**src/rtl/traffic_pkg.sv**
```systemverilog
`default_nettype none
// ---------------------------------------------------------------------------
// traffic_pkg : shared types and constants for the intersection controller
// Revision    : 1.0
// ---------------------------------------------------------------------------
package traffic_pkg;

  typedef enum logic [1:0] {
    SENSE_IDLE    = 2'b00,
    SENSE_PRESENT = 2'b01,
    SENSE_EXTEND  = 2'b10,
    SENSE_FAULT   = 2'b11
  } sense_state_t;

  localparam logic [1:0] RED    = 2'b00;
  localparam logic [1:0] YELLOW = 2'b01;
  localparam logic [1:0] GREEN  = 2'b10;

  // Counter width able to hold 0..n-1, never narrower than one bit.
  function automatic int cnt_width(input int n);
    return (n > 1) ? $clog2(n) : 1;
  endfunction

endpackage : traffic_pkg
`default_nettype wire

```
**src/rtl/sensor_channel.sv**
```systemverilog
`default_nettype none
// ---------------------------------------------------------------------------
// sensor_channel : sync + debounce + presence/extend/fault FSM, one detector
// Revision       : 1.0
// ---------------------------------------------------------------------------
module sensor_channel
  import traffic_pkg::*;
#(
  parameter int DEB_CYCLES  = 4,
  parameter int HOLD_CYCLES = 8,
  parameter int MAX_CYCLES  = 1024
) (
  input  logic clock,
  input  logic reset,
  input  logic det,
  output logic t,
  output logic fault
);

  localparam int DW = cnt_width(DEB_CYCLES);
  localparam int HW = cnt_width(HOLD_CYCLES);
  localparam int PW = cnt_width(MAX_CYCLES);

  localparam logic [DW-1:0] DEB_LAST  = DW'(DEB_CYCLES - 1);
  localparam logic [HW-1:0] HOLD_LAST = HW'(HOLD_CYCLES - 1);
  localparam logic [PW-1:0] PRES_LAST = PW'(MAX_CYCLES - 1);

  logic          sync1_q, sync1_d;
  logic          sync2_q, sync2_d;
  logic          filt_q, filt_d;
  logic [DW-1:0] deb_cnt_q, deb_cnt_d;
  logic [PW-1:0] pres_cnt_q, pres_cnt_d;
  logic [HW-1:0] hold_cnt_q, hold_cnt_d;
  sense_state_t  state_q, state_d;
  logic          t_q, t_d;
  logic          fault_q, fault_d;

  always_comb begin
    sync1_d   = det;
    sync2_d   = sync1_q;
    filt_d    = filt_q;
    deb_cnt_d = '0;
    if (sync2_q != filt_q) begin
      if (deb_cnt_q == DEB_LAST) begin
        filt_d    = sync2_q;
        deb_cnt_d = '0;
      end else begin
        deb_cnt_d = deb_cnt_q + DW'(1);
      end
    end
  end

  always_comb begin
    state_d    = state_q;
    pres_cnt_d = pres_cnt_q;
    hold_cnt_d = hold_cnt_q;
    case (state_q)
      SENSE_IDLE: begin
        pres_cnt_d = '0;
        hold_cnt_d = '0;
        if (filt_q) begin
          state_d = SENSE_PRESENT;
        end
      end
      SENSE_PRESENT: begin
        // Every PRESENT cycle counts towards the fault limit, including the last.
        if (pres_cnt_q != PRES_LAST) begin
          pres_cnt_d = pres_cnt_q + PW'(1);
        end
        if (!filt_q) begin
          state_d    = SENSE_EXTEND;
          hold_cnt_d = '0;
        end else if (pres_cnt_q == PRES_LAST) begin
          state_d = SENSE_FAULT;
        end
      end
      SENSE_EXTEND: begin
        if (filt_q) begin
          state_d = SENSE_PRESENT;
        end else if (hold_cnt_q == HOLD_LAST) begin
          state_d = SENSE_IDLE;
        end else begin
          hold_cnt_d = hold_cnt_q + HW'(1);
        end
      end
      SENSE_FAULT: begin
        if (!filt_q) begin
          state_d = SENSE_IDLE;
        end
      end
      default: begin
        state_d = SENSE_IDLE;
      end
    endcase

    // Outputs are registered from the next state so they track state_q exactly.
    t_d     = (state_d == SENSE_PRESENT) || (state_d == SENSE_EXTEND);
    fault_d = (state_d == SENSE_FAULT);
  end

  always_ff @(posedge clock or negedge reset) begin
    if (!reset) begin
      sync1_q    <= 1'b0;
      sync2_q    <= 1'b0;
      filt_q     <= 1'b0;
      deb_cnt_q  <= '0;
      pres_cnt_q <= '0;
      hold_cnt_q <= '0;
      state_q    <= SENSE_IDLE;
      t_q        <= 1'b0;
      fault_q    <= 1'b0;
    end else begin
      sync1_q    <= sync1_d;
      sync2_q    <= sync2_d;
      filt_q     <= filt_d;
      deb_cnt_q  <= deb_cnt_d;
      pres_cnt_q <= pres_cnt_d;
      hold_cnt_q <= hold_cnt_d;
      state_q    <= state_d;
      t_q        <= t_d;
      fault_q    <= fault_d;
    end
  end

  assign t     = t_q;
  assign fault = fault_q;

endmodule : sensor_channel
`default_nettype wire

```
**src/rtl/traffic_sensor_conditioner.sv**
```systemverilog
`default_nettype none
// ---------------------------------------------------------------------------
// traffic_sensor_conditioner : two independent loop-detector conditioners
// Revision                   : 1.0
// ---------------------------------------------------------------------------
module traffic_sensor_conditioner #(
  parameter int DEB_CYCLES  = 4,
  parameter int HOLD_CYCLES = 8,
  parameter int MAX_CYCLES  = 1024
) (
  input  logic clock,
  input  logic reset,
  input  logic det_a,
  input  logic det_b,
  output logic t_a,
  output logic t_b,
  output logic fault_a,
  output logic fault_b
);

  sensor_channel #(
    .DEB_CYCLES (DEB_CYCLES),
    .HOLD_CYCLES(HOLD_CYCLES),
    .MAX_CYCLES (MAX_CYCLES)
  ) u_chan_a (
    .clock(clock),
    .reset(reset),
    .det  (det_a),
    .t    (t_a),
    .fault(fault_a)
  );

  sensor_channel #(
    .DEB_CYCLES (DEB_CYCLES),
    .HOLD_CYCLES(HOLD_CYCLES),
    .MAX_CYCLES (MAX_CYCLES)
  ) u_chan_b (
    .clock(clock),
    .reset(reset),
    .det  (det_b),
    .t    (t_b),
    .fault(fault_b)
  );

endmodule : traffic_sensor_conditioner
`default_nettype wire

```
**config.mk**
```make
export PLATFORM = asap7
export DESIGN_NAME = traffic_sensor_conditioner
export DESIGN_NICKNAME = d
export VERILOG_FILES = /design/src/rtl/traffic_pkg.sv /design/src/rtl/sensor_channel.sv /design/src/rtl/traffic_sensor_conditioner.sv
export SDC_FILE = /design/constraint.sdc
export NUM_CORES = 1
export LEC_CHECK = 0
export ABC_AREA = 1
export ABC_CLOCK_PERIOD_IN_PS = 472
export BUFFER_PORTS_ARGS = -buffer_cell BUFx2_ASAP7_75t_R
export CORE_MARGIN = 1.5
export CORE_UTILIZATION = 40
export CORNER = BC
export CTS_CLUSTER_DIAMETER = 25
export CTS_CLUSTER_SIZE = 25
export DETAILED_ROUTE_END_ITERATION = 7
export SYNTH_ARGS = -nofsm -noshare
export SYNTH_HDL_FRONTEND = slang
export SYNTH_SLANG_ARGS = --single-unit
```
**constraint.sdc**
```tcl
# times in ps, capacitances in fF
create_clock -name clock -period 472 [get_ports clock]
set_input_delay 94.4 -clock clock [delete_from_list [all_inputs] [get_ports clock]]
set_output_delay 94.4 -clock clock [all_outputs]
set_load 3 [all_outputs]
```
==> metrics.md, run 1 <==
| Metric | Value |
|---|---|
| Delay of the slowest critical-path stage | `roughly 50 ps` |
| Congestion Overflow GR | `0` |
| Yosys top cell area share | `47.5%` |
| Tmin final | `230 ps` |
| Hold WC Path Type | `reg2reg` |
| Hold slack | `between 20 and 30 ps` |
| Final worst slack | `242 ps` |
| Detail Route Antenna Nets | `0` |
| Crit path max-delay family | `simple AND/OR/NAND/NOR gates` |
| Synthesized cell area | `~35 um2` |
| Slew Limit Headroom | `a little under three fifths` |
| Clock Latency Late Sink | `41 ps` |
| Initial Utilization | `40.9%` |
| Outcome | `complete, no violations` |
| Gate Count Post-Synth | `247` |
| Remaining DRCs | `0` |
| Worst path buffer plus inverter count | `2` |
| Tot Pwr | `~450 uW` |
| Cell area power density | `11500 nW/um2` |
| CP startpoint kind | `register` |
| Clk_skew | `4.19 ps` |
| Slowest CP cell | `DFFASRHQNx1` |
| Final hold violation count | `0` |
| Post-CTS setup repair buffer count | `0` |
| Htree depth | `2` |
| Number of global-route vias before repair | `1867` |
| Ys async rst share | `100%` |
| CTS clk-pin slew, worst paths | `30 ps` |
| Final worst-path cycle share | `approximately half` |
| RSZ-0062 raised after global routing | `false` |
| Worst Path Arrival | `259 ps` |
| FF+latch count, synth | `44` |
| IO Port Bufs | `7` |
| WL final | `454 um` |
| Switch share | `42.9%` |
| Syn avg cell area | `0.142 um2` |
| Dpl cells | `358` |
| Setup crit end kind | `register` |
| Leak | `16.4 nW` |
| Switching pwr | `slightly below 200 uW` |
| Levels on crit path | `6` |
| Die ar. | `153 um2` |
| Core Area | `85.8 um2` |
| Clock share of power | `about 17%` |
| Final Non-Filler Cells | `365` |
| Nets | `301` |
| Max-Cap Viols | `0` |
| Gates resized, CTS repair | `0` |
| Root Driver | `BUFx2` |
| Iteration-0 DRC Markers | `15` |
| Syn-to-layout area delta | `12.9%` |
| Top Ports | `8` |
| Top FF cell, synth | `DFFASRHQNx1` |
| Total GRT Usage | `3.96%` |
| CP Class | `reg2reg` |
| Diode count | `0` |
| Worst VDD drop | `2840 uV` |
| Vias per cell | `approximately 5.4` |
| F_max | `approximately 4.4 GHz` |
| Most frequent cells in the layout | `INVx1, DFFASRHQNx1, TIEHIx1` |
| Hold buffer count at CTS | `0` |
| Max Root-Sink Buffers | `2` |
| Largest net degree at the start of global routing | `45` |
| DP Wirelength | `335 um` |
| Reg power frac | `42.1%` |
| Cts bufs inserted | `5` |
| Fill cells | `around 450` |
| Largest area contributor in the netlist | `DFFASRHQNx1` |
| Post-synthesis cell type count | `29` |
| Logic pwr share | `41.3%` |
| Setup TNS | `0 ps` |
| Global-route wire length before repair | `slightly above 800 um` |
| First-pass DRT Iterations | `2` |
| Die Y-Extent | `12.4 um` |
| Area contributors post-synth | `DFFASRHQNx1, NAND2x1, NOR2x1` |
| Finish-stage setup viols | `0` |
| Pre-CTS setup slack | `247 ps` |
| Die Width | `around 12 um` |
| DR WL/cell | `1.24 um` |
| Routed vias | `1955` |
| Cell row count | `34` |
| Req. time, crit path | `about 500 ps` |
| Share of post-route cells with drive strength above 1 | `~14%` |
| Synth Warn # | `1` |
| CTS tree | `done` |
| Hold Path Cell Cnt | `1` |
| Pint | `about 260 uW` |
| Max Slew Vio Count | `0` |
| Routability cong. | `0.488` |
| Max Fanout on Critical Path | `15` |
| Sequential area share after synthesis | `47.5%` |
| Critical path cell sequence | `INVx2 > NOR2x1 > NAND2x1 > INVx1 > AOI21x1 > XOR2x2` |
| Sink Count | `44` |
| Worst Tran Pin Value | `144 ps` |
| Register-to-Register Path Depth | `6` |
layer usage:
layer / vias up / wire, um / global-route usage (%)
M1: 815 / - / -
M2: 1089 / 190 / 8.93
M3: 41 / 230 / 7.92
M4: 10 / 23 / 1.36
M5: 0 / 9 / 1.11
M6: 0 / 0 / 0
M7: - / 0 / 0
stage by stage:
step	utilization (%)	cell area (um2)
after floorplan	-	37.0
after global placement	45.4	38.9
after detailed placement	45.4	38.9
after CTS	46.2	39.6
after global routing	46.2	39.6
final	46.2	39.6
worst register-to-register path, stage delays in order (launching register included):
cell	delay [ps]
DFFASRHQNx1	51
INVx2	32
NOR2x1	51
NAND2x1	31
INVx1	12
AOI21x1	15
XOR2x2	27
power groups by stage:
stage | Sequential, mW | Clock [mW] | Combinational (mW)
final | 0.191 | 0.0753 | 0.188
after global routing | 0.194 | 0.0817 | 0.199
after CTS | 0.192 | 0.0776 | 0.189
after detailed placement | 0.195 | 0 | 0.189
after global placement | 0.195 | 0 | 0.188
after floorplan | 0.179 | 0 | 0.188
sequential cells by signal (all words and copies together) (netlist names):
register,flops
u_chan_a.hold_cnt_q,3
u_chan_a.t,1
u_chan_a.state_q,2
u_chan_a.pres_cnt_q,10
u_chan_a.sync1_q,1
u_chan_b.deb_cnt_q,2
u_chan_b.pres_cnt_q,10
u_chan_b.sync1_q,1
u_chan_b.t,1
u_chan_a.sync2_q,1
u_chan_b.hold_cnt_q,3
u_chan_a.deb_cnt_q,2
u_chan_b.sync2_q,1
u_chan_b.fault,1
u_chan_b.filt_q,1
u_chan_a.fault,1
u_chan_b.state_q,2
u_chan_a.filt_q,1
kinds of logic (layout without fill, tap and decap cells):
kind of cell,Yosys count,count (layout),synth area share (%)
AND/OR/NAND/NOR,97,97,27.8
buffers and inverters,53,60,7.35
AO/OA/AOI/OAI,47,47,14.9
flip-flops,44,44,47.5
XOR/XNOR,5,5,2.28
other,1,44,0.125
cell usage after synthesis, types with 3 or more instances:
cell type / count
NOR2x1: 27
BUFx2: 5
OAI21x1: 18
AOI21x1: 6
INVx1: 44
AND3x1: 3
NAND3x1: 5
XOR2x2: 5
AND2x2: 8
AO21x1: 12
DFFASRHQNx1: 44
NAND2x1: 41
NOR3x1: 4
path summary, 6_finish.rpt:
check,startpoint,end,slack (ps)
max in group asynchronous,reset,u_chan_b.deb_cnt_q[1],365
setup / recovery,u_chan_b.state_q[1],u_chan_b.t,242
setup reg to reg,u_chan_b.state_q[1],u_chan_b.t,242
hold reg to reg,u_chan_a.sync1_q,u_chan_a.sync2_q,28
hold / removal,u_chan_a.sync1_q,u_chan_a.sync2_q,28
min in group asynchronous,reset,u_chan_a.pres_cnt_q[5],77
layout make-up:
class                           count  area, um2  share of cell area [%]
Clock buffer                        6      0.598                    1.51
Clock inverter                      1     0.0875                   0.221
Inverter                           46       2.04                    5.15
Multi-Input combinational cell    149       15.8                    39.9
Sequential cell                    44       16.7                    42.1
Tap cell                           68       1.98                    5.00
Tie cell                           44       1.92                    4.86
Timing Repair Buffer                7      0.510                    1.29
(Power assumes the default switching activity.)
==> inputs of run 2 (changes only) <==
Settings changed: ABC_CLOCK_PERIOD_IN_PS 472 to 190.
Clock period 472 ps to 190 ps, I/O delays scaled along.
==> run 2 against run 1 <==
Non-clock buffer count is 17 higher. Global-route usage is 0.14 points higher. Flip-flop and latch count did not move. Routed wire length is 1.1% higher. First-iteration DRC count rose by 13%. Largest cell class unchanged.
==> metrics.md, run 2 (synthesis results as in run 1) <==
| Metric | Value |
|---|---|
| F_max | `5.75 GHz (+32%)` |
| Root Driver | `BUFx2` |
| M3 wire len | `240 um (+4.3%)` |
| Top Ports | `8 (unchanged)` |
| Clock Latency Late Sink | `40 ps (about the same)` |
| Sink Count | `44 (unchanged)` |
| Slew Limit Headroom | `75.4% (+20 points)` |
| IO Port Bufs | `7 (unchanged)` |
| Cell row count | `34 (unchanged)` |
| CP startpoint kind | `register` |
| Htree depth | `2 (unchanged)` |
| Core Util, Final | `48.0% (+1.8 points)` |
| Outcome | `complete, no violations` |
| CTS tree | `done` |
| Final worst-path cycle share | `91.5% (+43 points)` |
| Syn-to-layout area delta | `17.4%` |
| Total GRT Usage | `4.10% (+0.14 points)` |
| Clk_skew | `3.43 ps (-0.760 ps)` |
| Most frequent cells in the layout | `INVx1, DFFASRHQNx1, TIEHIx1` |
| Max Fanout on Critical Path | `4 (-11)` |
| Max-Cap Viols | `0 (unchanged)` |
| Tmin final | `174 ps (-55.6 ps)` |
| Hold WC Path Type | `in2async` |
| Final hold violation count | `0 (unchanged)` |
| Wire length on M4 | `21 um (-8.7%)` |
| M2 Routed Length | `186 um (-2.1%)` |
| Max Slew Vio Count | `0 (unchanged)` |
| Top Registers | `u_chan_a.pres_cnt_q: 10 flops, u_chan_b.pres_cnt_q: 10 flops` |
| Global-route wire length before repair | `831 um (+2.7%)` |
| Worst Tran Pin Value | `78.8 ps (-64.9 ps)` |
| Worst VDD drop | `7730 uV (+170%)` |
| Setup TNS | `0 ps (unchanged)` |
| First-pass DRT Iterations | `2 (unchanged)` |
| Cell area power density | `28900 nW/um2 (+150%)` |
| Share of post-route cells with drive strength above 1 | `19.4% (+4.9 points)` |
| Reg2reg start | `u_chan_b.pres_cnt_q[2]` |
| Die Width | `12.4 um (unchanged)` |
| Vias per cell | `5.27 (-1.5%)` |
| Fill cells | `454 (+1.6%)` |
| Iteration-0 DRC Markers | `17 (+2)` |
| Worst Path Arrival | `202 ps (-57 ps)` |
| Finish-stage setup viols | `0 (unchanged)` |
| Detail Route Antenna Nets | `0 (unchanged)` |
| Cts bufs inserted | `5 (unchanged)` |
| Reg2reg end | `u_chan_b.t` |
| Die ar. | `153 um2 (unchanged)` |
| Routed vias | `2020 (+3.3%)` |
| Largest net degree at the start of global routing | `25 (-44%)` |
| Leak | `17.9 nW (+9.0%)` |
| Remaining DRCs | `0 (unchanged)` |
| Max Root-Sink Buffers | `2 (unchanged)` |
| DR WL/cell | `1.20 um (-3.7%)` |
| Number of global-route vias before repair | `2000 (+7.1%)` |
| CTS clk-pin slew, worst paths | `30 ps (about the same)` |
| WL final | `459 um (+1.1%)` |
| Routability cong. | `0.521 (+6.8%)` |
| Reg2Reg Setup Slack | `16 ps (-226 ps)` |
| Congestion Overflow GR | `0 (unchanged)` |
| Nets | `318 (+5.6%)` |
| Register-to-Register Path Depth | `5 (-1)` |
| RSZ-0062 raised after global routing | `false` |
| Req. time, crit path | `218 ps (-284 ps)` |
| DP Wirelength | `359 um (+7.2%)` |
| Die Y-Extent | `12.4 um (unchanged)` |
| Core Area | `85.8 um2 (unchanged)` |
| Diode count | `0 (unchanged)` |
| CP Class | `reg2reg` |
| Setup crit end kind | `register` |
| Initial Utilization | `40.9% (unchanged)` |
-- run 2: cell count changes in the layout (fill, tap and decap cells not counted), sizes merged --
cell	before	now
BUF	13	31
-- run 2: worst max-delay path by stage --
stage                                start                endpoint  depth (start not counted)
floorplan           u_chan_a.pres_cnt_q[0]  u_chan_a.pres_cnt_q[0]                          7
global placement    u_chan_a.pres_cnt_q[1]              u_chan_a.t                          6
detailed placement  u_chan_a.pres_cnt_q[1]              u_chan_a.t                          6
CTS                 u_chan_b.pres_cnt_q[2]              u_chan_b.t                          5
global route        u_chan_b.pres_cnt_q[2]              u_chan_b.t                          5
finish              u_chan_b.pres_cnt_q[2]              u_chan_b.t                          5
-- run 2: metrics by stage --
step / hold slack, ps / total power, mW / instances / worst slack (ps) / cell area, um2
2_1_floorplan: 21.1 / 0.910 / 290 / 11.6 / 37.0
3_3_place_gp: 31.7 / 1.01 / 373 / 21.9 / 40.3
5_1_grt: 1.98 / 1.24 / 383 / 9.05 / 41.2
4_1_cts: 3.13 / 1.20 / 383 / 14.5 / 41.2
6_report: 3.15 / 1.19 / 383 / 16.1 / 41.2
3_5_place_dp: 31.6 / 1.01 / 373 / 21.4 / 40.3
-- run 2: critical path, cell delays in order (launching register included) --
cell         delay, ps
DFFASRHQNx1         55
NOR2x1              19
NAND3x1             25
NOR3x1              16
AOI21x1             18
XOR2x2              27
-- run 2: per-layer routing --
metal	up-vias	part of all wire (%)	global-route usage, %
M1	850	-	-
M2	1119	41	8.54
M3	41	52	8.96
M4	10	4.6	1.23
M5	0	2.2	1.11
M6	0	0	0
M7	-	0	0
-- run 2: where the power goes --
part           internal, mW  switching (mW)
logic                 0.242           0.299
registers             0.373          0.0815
clock network        0.0812           0.114
-- run 2: layout make-up --
cell class                      instances  area, um2  area share, %
Sequential cell                        44       16.7           40.5
Multi-Input combinational cell        149       15.8           38.4
Inverter                               46       2.04           4.95
Timing Repair Buffer                   24       2.03           4.92
Tap cell                               68       1.98           4.81
Tie cell                               44       1.92           4.67
Clock buffer                            7      0.671           1.63
Clock inverter                          1     0.0729          0.177
-- run 2: what timing repair did --
action | CTS | global route
resized for setup | 0 | 0
hold buffers | 2 | 0
hold endpoints to repair | 2 | 0
setup buffers | 0 | 0
==> inputs of run 3 (changes only) <==
Settings changed: CTS_BUF_LIST set to BUFx4_ASAP7_75t_R BUFx8_ASAP7_75t_R BUFx16f_ASAP7_75t_R.
==> run 3 against run 2 <==
Clock power about the same. Count of clock-buffer cells in the layout is 1 lower. Via count increased by 0.35%. Final cell count unchanged. Critical path depth is the same. Setup slack gained 1.0 ps. Combinational power about the same. Sequential power hardly changed. Sequential share of layout area did not move. Largest cell class unchanged.
==> metrics.md, run 3 (synthesis results as in run 1) <==
| Metric | Value |
|---|---|
| CTS tree | `done` |
| Diode count | `0 (unchanged)` |
| Congestion Overflow GR | `0 (unchanged)` |
| Core Area | `85.8 um2 (unchanged)` |
| Critical path cell sequence | `NOR2x1 > NAND3x1 > NOR3x1 > AOI21x1 > XOR2x2` |
| Final worst slack | `17.1 ps (+0.998 ps)` |
| Pre-CTS setup slack | `21.4 ps (unchanged)` |
| Crit path max-delay family | `simple AND/OR/NAND/NOR gates` |
| Max Root-Sink Buffers | `2 (unchanged)` |
| CP startpoint kind | `register` |
| Clk_skew | `3.05 ps (-0.382 ps)` |
| Top Ports | `8 (unchanged)` |
| Detail Route Antenna Nets | `0 (unchanged)` |
| Syn-to-layout area delta | `17.4% (unchanged)` |
| Slew Limit Headroom | `75.4% (about the same)` |
| DP Wirelength | `359 um (unchanged)` |
| Vias per cell | `5.29 (+0.35%)` |
| Remaining DRCs | `0 (unchanged)` |
| Slowest CP cell | `DFFASRHQNx1` |
| Hold slack | `3.73 ps (+0.573 ps)` |
| Leak | `17.9 nW (unchanged)` |
| Clock Latency Late Sink | `43 ps (+2 ps)` |
| Root Driver | `BUFx4` |
| Die Y-Extent | `12.4 um (unchanged)` |
| Outcome | `complete, no violations` |
| Initial Utilization | `40.9% (unchanged)` |
| DR WL/cell | `1.20 um (-0.22%)` |
| Sequential cell area | `16.7 um2 (unchanged)` |
| Worst Path Arrival | `202 ps (about the same)` |
| Cell row count | `34 (unchanged)` |
| Worst path buffer plus inverter count | `0 (unchanged)` |
| Top Registers | `u_chan_a.pres_cnt_q: 10 flops, u_chan_b.pres_cnt_q: 10 flops` |
| Cell area power density | `28900 nW/um2 (about the same)` |
| Sink Count | `44 (unchanged)` |
| CTS clk-pin slew, worst paths | `20 ps (-10 ps)` |
| Core Util, Final | `48.0% (unchanged)` |
| Routability cong. | `0.521 (unchanged)` |
| Die Width | `12.4 um (unchanged)` |
| Global-route wire length before repair | `832 um (+0.12%)` |
| Htree depth | `2 (unchanged)` |
| Worst VDD drop | `7640 uV (-1.2%)` |
| Routed vias | `2027 (+0.35%)` |
| Max Fanout on Critical Path | `4 (unchanged)` |
| Final worst-path cycle share | `91.0% (-0.53 points)` |
| Setup crit end kind | `register` |
| Max-Cap Viols | `0 (unchanged)` |
| Setup TNS | `0 ps (unchanged)` |
| Fill cells | `453 (-0.22%)` |
| Share of post-route cells with drive strength above 1 | `19.4% (unchanged)` |
| Max Slew Vio Count | `0 (unchanged)` |
| RSZ-0062 raised after global routing | `false` |
| Worst Tran Pin Value | `78.8 ps (+0.00217 ps)` |
| Iteration-0 DRC Markers | `29 (+12)` |
| Cts bufs inserted | `5 (unchanged)` |
| Multi-input logic area | `15.8 um2 (unchanged)` |
| Most frequent cells in the layout | `INVx1, DFFASRHQNx1, TIEHIx1` |
| Largest net degree at the start of global routing | `25 (unchanged)` |
| Tmin final | `173 ps (-0.998 ps)` |
| Req. time, crit path | `219 ps (+2 ps)` |
| Final hold violation count | `0 (unchanged)` |
| WL final | `458 um (-0.22%)` |
| F_max | `5.78 GHz (+0.58%)` |
| First-pass DRT Iterations | `2 (unchanged)` |
| IO Port Bufs | `7 (unchanged)` |
| CP Class | `reg2reg` |
| Gates resized, CTS repair | `0 (unchanged)` |
| Number of global-route vias before repair | `1995 (-0.25%)` |
| Die ar. | `153 um2 (unchanged)` |
| Nets | `318 (unchanged)` |
| Finish-stage setup viols | `0 (unchanged)` |
| Post-CTS setup repair buffer count | `0 (unchanged)` |
| Total GRT Usage | `4.11% (+0.0092 points)` |
| Hold buffer count at CTS | `2 (unchanged)` |
| Hold WC Path Type | `in2async` |
| Delay of the slowest critical-path stage | `53 ps (-2 ps)` |
[run 3: cell count changes in the layout (fill, tap and decap cells not counted), sizes merged]
cell	delta
INV	+1
BUF	-1
[run 3: layer usage]
metal / vias up / global-route usage (%) / wire length [um]
M1: 850 / - / -
M2: 1123 / 8.63 / 186
M3: 44 / 8.94 / 239
M4: 10 / 1.20 / 22
M5: 0 / 1.11 / 9
M6: 0 / 0 / 0
M7: - / 0 / 0
[run 3: layout make-up]
cell class	count	share of cell area [%]
well taps	68	4.81
inverters	46	4.95
multi-input cells	149	38.4
clock buffers	6	1.49
clock inverters	2	0.318
tie cells	44	4.67
repair buffers	24	4.92
flip-flops and latches	44	40.5
[run 3: stage by stage]
stage / std cells / power [mW] / instance area [um2]
floorplan: 290 / 0.910 / 37.0
global placement: 373 / 1.01 / 40.3
detailed placement: 373 / 1.01 / 40.3
CTS: 383 / 1.20 / 41.2
global route: 383 / 1.24 / 41.2
finish: 383 / 1.19 / 41.2
[run 3: where the power goes]
| part | leakage, nW | total, mW | switching [mW] | internal (mW) |
|---|---|---|---|---|
| Combinational | 12.7 | 0.541 | 0.299 | 0.242 |
| Clock | 0.538 | 0.194 | 0.114 | 0.0803 |
| Sequential | 4.68 | 0.455 | 0.0815 | 0.373 |
[run 3: worst paths after layout]
| check | start | to | slack [ps] | cells past startpoint |
|---|---|---|---|---|
| max | u_chan_b.pres_cnt_q[2] | u_chan_b.t | 17 | 5 |
| min | reset | u_chan_a.pres_cnt_q[5] | 4 | 1 |
| max reg2reg | u_chan_b.pres_cnt_q[2] | u_chan_b.t | 17 | 5 |
| min reg2reg | u_chan_a.sync1_q | u_chan_a.sync2_q | 31 | 1 |
| max in group asynchronous | reset | u_chan_a.state_q[0] | 128 | 2 |
| min in group clock | det_b | u_chan_b.sync1_q | 5 | 2 |
